===== config.mk =====
export PLATFORM = asap7
export DESIGN_NAME = logic_unit_pipe
export DESIGN_NICKNAME = d
export VERILOG_FILES = /design/src/rtl/logic_unit_pipe.sv
export SDC_FILE = /design/constraint.sdc
export NUM_CORES = 1
export LEC_CHECK = 0
export ABC_CLOCK_PERIOD_IN_PS = 170
export BUFFER_PORTS_ARGS = -buffer_cell BUFx2_ASAP7_75t_R
export CAP_MARGIN = 20
export CORE_UTILIZATION = 50
export CORNER = BC
export DETAILED_ROUTE_END_ITERATION = 6
export PLACE_DENSITY = 0.76
export SLEW_MARGIN = 40
export SYNTH_ARGS = -nofsm -noshare
export SYNTH_HDL_FRONTEND = slang
export SYNTH_SLANG_ARGS = --single-unit

===== constraint.sdc =====
# times in ps, capacitances in fF
create_clock -name clk -period 170 [get_ports clk]
set_input_delay 25.5 -clock clk [delete_from_list [all_inputs] [get_ports clk]]
set_output_delay 25.5 -clock clk [all_outputs]
set_load 2 [all_outputs]

===== src/rtl/logic_unit_pipe.sv =====
// logic_unit_pipe: pipelined bitwise AND/OR/XOR/NOR unit for the EX path.
// Ports:
//   clk, rst_n           clock, asynchronous active-low reset
//   in_valid / in_ready  operand handshake (in_ready = !out_valid || out_ready)
//   op, a, b             op 00 AND, 01 OR, 10 XOR, 11 NOR; WIDTH-bit operands
//   flush                synchronous kill of every in-flight entry
//   out_valid/out_ready  result handshake at the final stage
//   result, zero         registered final-stage result and (result == 0) flag
module logic_unit_pipe #(
    parameter int WIDTH  = 32,
    parameter int STAGES = 2
) (
    input  logic             clk,
    input  logic             rst_n,
    input  logic             in_valid,
    output logic             in_ready,
    input  logic [1:0]       op,
    input  logic [WIDTH-1:0] a,
    input  logic [WIDTH-1:0] b,
    input  logic             flush,
    output logic             out_valid,
    input  logic             out_ready,
    output logic [WIDTH-1:0] result,
    output logic             zero
);

    logic [WIDTH-1:0]  w_f;
    logic              w_zero;
    logic              w_adv;

    logic [STAGES-1:0] r_valid;
    logic [STAGES-1:0] r_zero;
    logic [WIDTH-1:0]  r_data [STAGES];

    always_comb begin
        w_f = '0;
        unique case (op)
            2'b00: w_f = a & b;
            2'b01: w_f = a | b;
            2'b10: w_f = a ^ b;
            2'b11: w_f = ~(a | b);
        endcase
    end

    assign w_zero = (w_f == '0);

    // Whole pipe moves as one shift register; bubbles are not collapsed.
    assign w_adv    = !r_valid[STAGES-1] || out_ready;
    assign in_ready = w_adv;

    always_ff @(posedge clk or negedge rst_n) begin
        if (!rst_n) begin
            for (int i = 0; i < STAGES; i++) begin
                r_data[i] <= '0;
            end
            r_zero <= '0;
        end else if (w_adv) begin
            r_data[0] <= w_f;
            r_zero[0] <= w_zero;
            for (int i = 1; i < STAGES; i++) begin
                r_data[i] <= r_data[i-1];
                r_zero[i] <= r_zero[i-1];
            end
        end
    end

    // Flush wins over advance and also drops an entry accepted this cycle.
    always_ff @(posedge clk or negedge rst_n) begin
        if (!rst_n) begin
            r_valid <= '0;
        end else if (flush) begin
            r_valid <= '0;
        end else if (w_adv) begin
            r_valid[0] <= in_valid;
            for (int i = 1; i < STAGES; i++) begin
                r_valid[i] <= r_valid[i-1];
            end
        end
    end

    assign out_valid = r_valid[STAGES-1];
    assign result    = r_data[STAGES-1];
    assign zero      = r_zero[STAGES-1];

endmodule

===== asap7_excerpts/config.mk =====
# Some lines of asap7/config.mk
# The design's config.mk overrides what is set with ?=.
export DONT_USE_CELLS          = *x1p*_ASAP7* *xp*_ASAP7*
export DONT_USE_CELLS          += SDF* ICG*
export IO_PLACER_H             ?= M4
export IO_PLACER_V             ?= M5
export PLACE_DENSITY ?= 0.60
export MIN_ROUTING_LAYER       ?= M2
export MIN_CLK_ROUTING_LAYER   ?= M4
export MAX_ROUTING_LAYER       ?= M7

===== asap7_excerpts/tech.lef =====
# Some lines of asap7/lef/asap7_tech_1x_201209.lef
LAYER M1
  TYPE ROUTING ;
  DIRECTION VERTICAL ;
  PITCH 0.036 ;
  WIDTH 0.018 ;
END M1
LAYER M2
  TYPE ROUTING ;
  DIRECTION HORIZONTAL ;
  WIDTH 0.018 ;
  PITCH 0.045 0.036 ;
END M2
LAYER M3
  TYPE ROUTING ;
  DIRECTION VERTICAL ;
  PITCH 0.036 ;
  WIDTH 0.018 ;
END M3
LAYER M4
  TYPE ROUTING ;
  DIRECTION HORIZONTAL ;
  PITCH 0.048 ;
  WIDTH 0.024 ;
END M4
LAYER M5
  TYPE ROUTING ;
  DIRECTION VERTICAL ;
  PITCH 0.048 ;
  WIDTH 0.024 ;
END M5
LAYER M6
  TYPE ROUTING ;
  DIRECTION HORIZONTAL ;
  PITCH 0.064 ;
  WIDTH 0.032 ;
END M6
LAYER M7
  TYPE ROUTING ;
  DIRECTION VERTICAL ;
  PITCH 0.064 ;
  WIDTH 0.032 ;
  TYPE ROUTING ;
  DIRECTION VERTICAL ;
END M7
# Some lines of asap7/lef/asap7sc7p5t_28_R_1x_220121a.lef
SITE asap7sc7p5t
  CLASS CORE ;
  SIZE 0.054 BY 0.270 ;
END asap7sc7p5t

===== asap7_excerpts/setRC.tcl =====
# Some lines of asap7/setRC.tcl
# Resistance in kohm and capacitance in fF, per um of wire. Final timing uses extracted values instead.
set_layer_rc -layer M2 -resistance 4.62311E-02 -capacitance 1.84542E-01
set_layer_rc -layer M3 -resistance 3.63251E-02 -capacitance 1.53955E-01
set_layer_rc -layer M4 -resistance 2.03083E-02 -capacitance 1.89434E-01
set_layer_rc -layer M5 -resistance 1.93005E-02 -capacitance 1.71593E-01
set_layer_rc -layer M6 -resistance 1.18619E-02 -capacitance 1.76146E-01
set_layer_rc -layer M7 -resistance 1.25311E-02 -capacitance 1.47030E-01
set_wire_rc -signal -resistance 3.23151E-02 -capacitance 1.73323E-01
set_wire_rc -clock -resistance 5.13971E-02 -capacitance 1.44549E-01

===== asap7_excerpts/cells.lib =====
/* Parts of the Liberty data used for synthesis and timing (excerpt, values as in the source). It
   holds, for a selection of cell families, the type with the most total area after synthesis. Some
   cells of the worst setup path after synthesis are included. Delay tables are given for some arcs
   of that path. All files have the units and conditions of the first. Everything else is left out.
   */
/* asap7/lib/NLDM/asap7sc7p5t_INVBUF_RVT_FF_nldm_220122.lib.gz */
library (asap7sc7p5t_INVBUF_RVT_FF_nldm_211120) {
  delay_model : table_lookup;
  capacitive_load_unit (1,ff);
  leakage_power_unit : "1pW";
  time_unit : "1ps";
  voltage_unit : "1V";
  nom_temperature : 0;
  nom_voltage : 0.77;
  operating_conditions (PVT_0P77V_0C) {
    process : 1;
    temperature : 0;
    voltage : 0.77;
  }
  lu_table_template (delay_template_7x7_x1) {
    variable_1 : input_net_transition;
    variable_2 : total_output_net_capacitance;
  }
  cell (BUFx2_ASAP7_75t_R) {
    area : 0.0729;
    leakage_power () {
      value : 86.9786;
    }
    pin (Y) {
      direction : output;
      function : "A";
      timing () {
        related_pin : "A";
        timing_sense : positive_unate;
        timing_type : combinational;
        cell_rise (delay_template_7x7_x1) {
          index_1 ("5, 10, 20, 40, 80, 160, 320");
          index_2 ("1.44, 2.88, 5.76, 11.52, 23.04, 46.08, 92.16");
          values ( \
            "12.833, 15.1458, 19.2469, 27.0069, 42.2618, 72.6543, 133.354", \
            "14.375, 16.6819, 20.7855, 28.5441, 43.7948, 74.1835, 134.892", \
            "17.1077, 19.4002, 23.4934, 31.2509, 46.5124, 76.8973, 137.61", \
            "20.8177, 23.184, 27.2907, 35.1222, 50.3904, 80.7705, 141.482", \
            "25.6039, 28.1015, 32.3042, 40.0777, 55.4388, 85.8452, 146.558", \
            "31.6728, 34.398, 38.8072, 46.5747, 61.8341, 92.0182, 152.527", \
            "38.4882, 41.6179, 46.4592, 54.3858, 69.8277, 100.137, 160.306" \
          );
        }
      }
    }
    pin (A) {
      direction : input;
      capacitance : 0.577042;
    }
  }
}
/* asap7/lib/NLDM/asap7sc7p5t_OA_RVT_FF_nldm_211120.lib.gz */
library (asap7sc7p5t_OA_RVT_FF_nldm_211120) {
  cell (OA21x2_ASAP7_75t_R) {
    area : 0.10206;
    leakage_power () {
      value : 118.393;
    }
    pin (Y) {
      direction : output;
      function : "(A1 * B) + (A2 * B)";
    }
    pin (A1) {
      direction : input;
      capacitance : 0.618357;
    }
    pin (A2) {
      direction : input;
      capacitance : 0.64849;
    }
    pin (B) {
      direction : input;
      capacitance : 0.636321;
    }
  }
}
/* asap7/lib/NLDM/asap7sc7p5t_SIMPLE_RVT_FF_nldm_211120.lib.gz */
library (asap7sc7p5t_SIMPLE_RVT_FF_nldm_250407) {
  lu_table_template (delay_template_7x7) {
    variable_1 : input_net_transition;
    variable_2 : total_output_net_capacitance;
  }
  cell (NOR2x1_ASAP7_75t_R) {
    area : 0.08748;
    pin (Y) {
      direction : output;
      function : "(!A * !B)";
      timing () {
        related_pin : "A";
        timing_sense : negative_unate;
        timing_type : combinational;
        cell_fall (delay_template_7x7) {
          index_1 ("5, 10, 20, 40, 80, 160, 320");
          index_2 ("0.72, 1.44, 2.88, 5.76, 11.52, 23.04, 46.08");
          values ( \
            "6.96654, 8.75091, 12.1944, 18.948, 32.341, 59.0431, 112.399", \
            "8.47459, 10.2766, 13.7406, 20.5226, 33.9263, 60.629, 113.963", \
            "10.7685, 13.0528, 16.8839, 23.7075, 37.1277, 63.8568, 117.242", \
            "13.8616, 16.8677, 21.8466, 29.9675, 43.6113, 70.3589, 123.718", \
            "18.0619, 21.9238, 28.4973, 39.1519, 55.9191, 83.3349, 136.721", \
            "23.8376, 28.8276, 37.3514, 51.4132, 73.4674, 107.691, 162.808", \
            "31.9482, 38.4618, 49.5851, 67.7862, 96.8577, 141.957, 211.3" \
          );
        }
      }
    }
    pin (A) {
      direction : input;
      capacitance : 1.08944;
    }
    pin (B) {
      direction : input;
      capacitance : 1.10419;
    }
  }
}
/* asap7/lib/NLDM/asap7sc7p5t_SEQ_RVT_FF_nldm_220123.lib */
library (asap7sc7p5t_SEQ_RVT_FF_nldm_220123) {
  cell (DFFASRHQNx1_ASAP7_75t_R) {
    area : 0.37908;
    leakage_power () {
      value : 190.671;
    }
    pin (QN) {
      direction : output;
      function : "IQN";
    }
    pin (CLK) {
      direction : input;
      capacitance : 0.503152;
    }
    pin (D) {
      direction : input;
      capacitance : 0.623429;
    }
    pin (RESETN) {
      direction : input;
      capacitance : 0.802909;
    }
    pin (SETN) {
      direction : input;
      capacitance : 1.16446;
    }
    ff (IQN,IQNN) {
      clear : "!SETN";
      clocked_on : "CLK";
      next_state : "!D";
      preset : "!RESETN";
    }
  }
}

## Use of the excerpt's cells after synthesis

Cells by type:

| library cell | number | area (µm²) |
|---|---|---|
| DFFASRHQNx1 | 68 | 25.777 |
| OA21x2 | 77 | 7.859 |
| BUFx2 | 70 | 5.103 |
| NOR2x1 | 8 | 0.700 |
| other types (28) | 429 | 41.276 |
| total | 652 | 80.715 |

## Worst setup path after synthesis, arc by arc

No wires, ideal clock.

| launch | value |
|---|---|
| path kind | reg-to-reg |
| launch clock arrival | 0.0 ps |

Arc by arc:

| library cell | arc | transitions | input slew (ps) | fanout | output load (fF) | cell delay (ps) | output arrival (ps) |
|---|---|---|---|---|---|---|---|
| DFFASRHQNx1 | CLK to QN | rise to rise | 0.0 | 6 | 4.35 | 49.7 | 49.7 |
| NOR2x1 | A to Y | rise to fall | 35.8 | 9 | 5.38 | 27.6 | 77.3 |
| INVx1 | A to Y | fall to rise | 35.3 | 7 | 3.65 | 22.5 | 99.9 |
| BUFx2 | A to Y | rise to rise | 29.3 | 10 | 8.67 | 29.2 | 129.1 |
| BUFx2 | A to Y | rise to rise | 28.8 | 10 | 8.96 | 29.5 | 158.6 |
| OA21x2 | A2 to Y | rise to rise | 29.7 | 1 | 0.62 | 19.7 | 178.3 |

| end of the path | value |
|---|---|
| data arrival time | 178.3 ps |
| data required time | 155.3 ps |
| path slack | -22.9 ps |

==> impl_metrics.toml <==
[finish]
diodes = 0
drive_gt1_frac = 0.511
area_delta_synth_final_pct = 23.1
final_util = 0.633
fin_nets = 920
post-route-cell-area_sq_um = 99.4

[worst_setup_path]
max_stage_delay_ps = 51
startpoint_type = "flip-flop"
cp.required_ps = 203
cp_slowest_cell = "DFFASRHQNx1"
path_class = "reg2reg"
arrival_ps = 220
r2r-end = "result[2]$_DFFE_PN0P_"
crit_path_cell_trace = "NOR2x2 > BUFx6f > BUFx6f > NAND2x1 > OA21x2"
cp-end-kind = "flip-flop"
reg2reg_from = "r_valid[1]$_DFFE_PN0P_"
crit_family = "flip-flops"
cp_max_fo = 44
r2r_setup_slack_ps = -17
crit_top_cell = "BUFx6f"
cp.buffers_inverters = 2
reg2reg_depth = 5

[timing]
finalHoldViolCount = 0
worst_slack_ps = -16.7
worstMarginPinSlew_ps = 125
period_share = 1.10
slew_headroom = 0.610
rsz0062_at_grt = "true"
finalSetupTns_ps = -208
drv_slew = 0
max_freq_mhz = 5360
final-setup-viol-count = 34
finClkSkew_ps = 2.78
period_needed_ps = 187

[synth]
syn_area_sq_um = 80.7
synth_area_leader_cell = "DFFASRHQNx1"
synth_top_area_frac = 0.319
synth_area_leaders = "DFFASRHQNx1, OA21x2, OA211x2, BUFx2, XNOR2x2"
synth.yosys.seq_area_share = 0.319
synthArstFlopShare = 1.00
syn_inst = 652
avgSynthCellArea_sq_um = 0.124
ys_warn_count = 1
synth.distinct_cells = 32
ys_ff_latch = 68
yosys_most_used_dff = "DFFASRHQNx1"

[clock_network]
cts-root-buf = "BUFx4"
clk_pin_slew_worst_paths_ps = 16
tritoncts = "built"
worstSkewPairLatency_ps = 47
cts_buffer_depth = 2
cts_sinks = 68
cts_buffers = 9
cts.htree.levels = 3

[status]
status = "finished with violations"
violations = "negative setup slack"

[global_routing]
grt_pass1_wl_um = 2770
grtUsageTotal = 0.0994
grt_max_degree = 45
grt-ovfl-total = 0
grt_pass1_vias = 6060

[routing]
vias = 6370
wl_m3_um = 862
vias_per_cell = 6.75
dr.pass1.iters = 3
wl_per_cell_um = 1.80
dr_wl_m4_um = 168
drt-m2-wl_um = 580
route.detailed.drc = 0
finalWirelength_um = 1700
drt_iter0_drc = 202
antenna_left = 0

[floorplan]
coreArea_sq_um = 157
die_area_sq_um = 216
rows = 46
die_h_um = 14.7
die_x_um = 14.7
initial_core_util = 0.514
ios = 106

[placement]
place_congestion = 0.562
place_area_sq_um = 95.8
io_buffers = 105
dpl.hpwl_um = 1330

[power]
cellPowerDensity_mw_per_mm2 = 18700
max-vdd-ir-drop_mv = 5.40
leakagePower_uw = 0.0562

[worst_hold_path]
hold_end = "r_valid[0]$_DFFE_PN0P_"
hold_depth = 4
hp-start = "in_valid"
hold_class = "in2reg"

[job]
cap_violations = 0
-- cell type report --
cell class	count	area, sq um
well taps	92	2.68
fillers	835	57.5
clock buffers	14	1.91
flip-flops and latches	68	25.8
tie cells	68	2.97
repair buffers	199	16.8
inverters	103	4.53
multi-input cells	400	44.8
-- Yosys cell counts, types with 2 or more instances --
cell and count:
OAI21x1 14, AND3x1 9, BUFx3 5, INVx1 103
AO221x1 8, DFFASRHQNx1 68, OR2x2 5, AND2x2 6
BUFx2 70, OR5x1 5, AO21x1 46, AO22x1 2
BUFx4f 2, XNOR2x2 29, NOR2x1 8, OR3x1 31
OAI22x1 5, OA211x2 50, OR4x1 7, OA21x2 77
AOI21x1 8, MAJx2 22, XOR2x2 18, BUFx6f 3
NAND2x1 44
-- how the worst max path moves through the flow --
stage	startpoint	endpoint	slack [ps]	cells past startpoint
2_1_floorplan	r_valid[1]$_DFFE_PN0P_	r_zero[1]$_DFFE_PN0P_	-4	5
3_3_place_gp	op[0]	r_zero[0]$_DFFE_PN0P_	-40	8
3_5_place_dp	op[0]	r_zero[0]$_DFFE_PN0P_	-43	9
4_1_cts	r_valid[1]$_DFFE_PN0P_	r_zero[0]$_DFFE_PN0P_	-9	6
5_1_grt	r_valid[1]$_DFFE_PN0P_	result[2]$_DFFE_PN0P_	-12	5
6_report	r_valid[1]$_DFFE_PN0P_	result[2]$_DFFE_PN0P_	-17	5
-- state kept, by name, indices dropped and copies added, names as in the netlist --
| register | cells |
|---|---|
| r_data | 32 |
| result | 32 |
| r_valid | 2 |
| r_zero | 2 |
-- placed cells by master (no fill, tap or decap), drive strengths merged --
cell type	netlist	routed
AND2	6	6
TIEHI	1	68
NAND2	44	44
AO21	46	46
AOI21	8	8
AND3	9	9
AOI211	1	1
INV	103	103
OR3	31	31
OA21	77	77
MAJ	22	22
OA211	50	50
OR2	5	5
OR4	7	7
AO31	1	1
BUF	80	213
XOR2	18	18
AO32	1	1
NOR2	8	8
OA221	1	1
AND4	1	1
AO22	2	2
XNOR2	29	29
OR5	5	5
OAI21	14	14
AO221	8	8
DFFASRHQN	68	68
OA22	1	1
OAI22	5	5
-- routing by layer --
metal | share of wire | global-route usage | vias up
M1 | - | - | 2487
M2 | 0.34 | 0.210 | 3443
M3 | 0.51 | 0.207 | 358
M4 | 0.099 | 0.0281 | 82
M5 | 0.054 | 0.0392 | 0
M6 | 0 | 0 | 0
M7 | 0 | 0 | -
-- through the flow --
stage	std cells	total power (uW)	setup WS, ps	hold slack, ps
after floorplan	719	1200	-3.52	8.60
after global placement	920	1360	-39.6	33.5
after detailed placement	920	1370	-43.4	34.4
after CTS	944	1860	-8.82	2.14
after global routing	944	1920	-11.9	1.90
final	944	1860	-16.7	4.57
-- cell families (layout without fill, tap and decap cells) --
kind of cell / count (synthesis) / after routing / synth area share
other cells: 1 / 68 / 0.000542
compound gates: 215 / 215 / 0.289
fa+ha+maj: 22 / 22 / 0.0358
xor+xnor: 47 / 47 / 0.0934
flops: 68 / 68 / 0.319
buf+inv: 183 / 316 / 0.133
simple gates: 116 / 116 / 0.129
-- power by group --
part | switching [uW] | leakage [uW] | internal (uW)
clock | 206 | 0.00160 | 283
combinational | 323 | 0.0466 | 400
sequential | 49.3 | 0.00804 | 599
total | 579 | 0.0562 | 1280
-- worst reg2reg max path: stages (launching register included) --
cell	delay [ps]
DFFASRHQNx1	51
NOR2x2	13
BUFx6f	15
BUFx6f	18
NAND2x1	57
OA21x2	19
-- repair_timing --
action / CTS / global route
gates cloned: 1 / 0
hold buffers: 6 / 0
setup buffers: 3 / 0
setup endpoints to repair: 1 / 33
pin swaps: 4 / 4
endpoints found under the hold margin: 26 / 0
gates resized for setup: 7 / 13
Power figures use the tool's default switching activity.
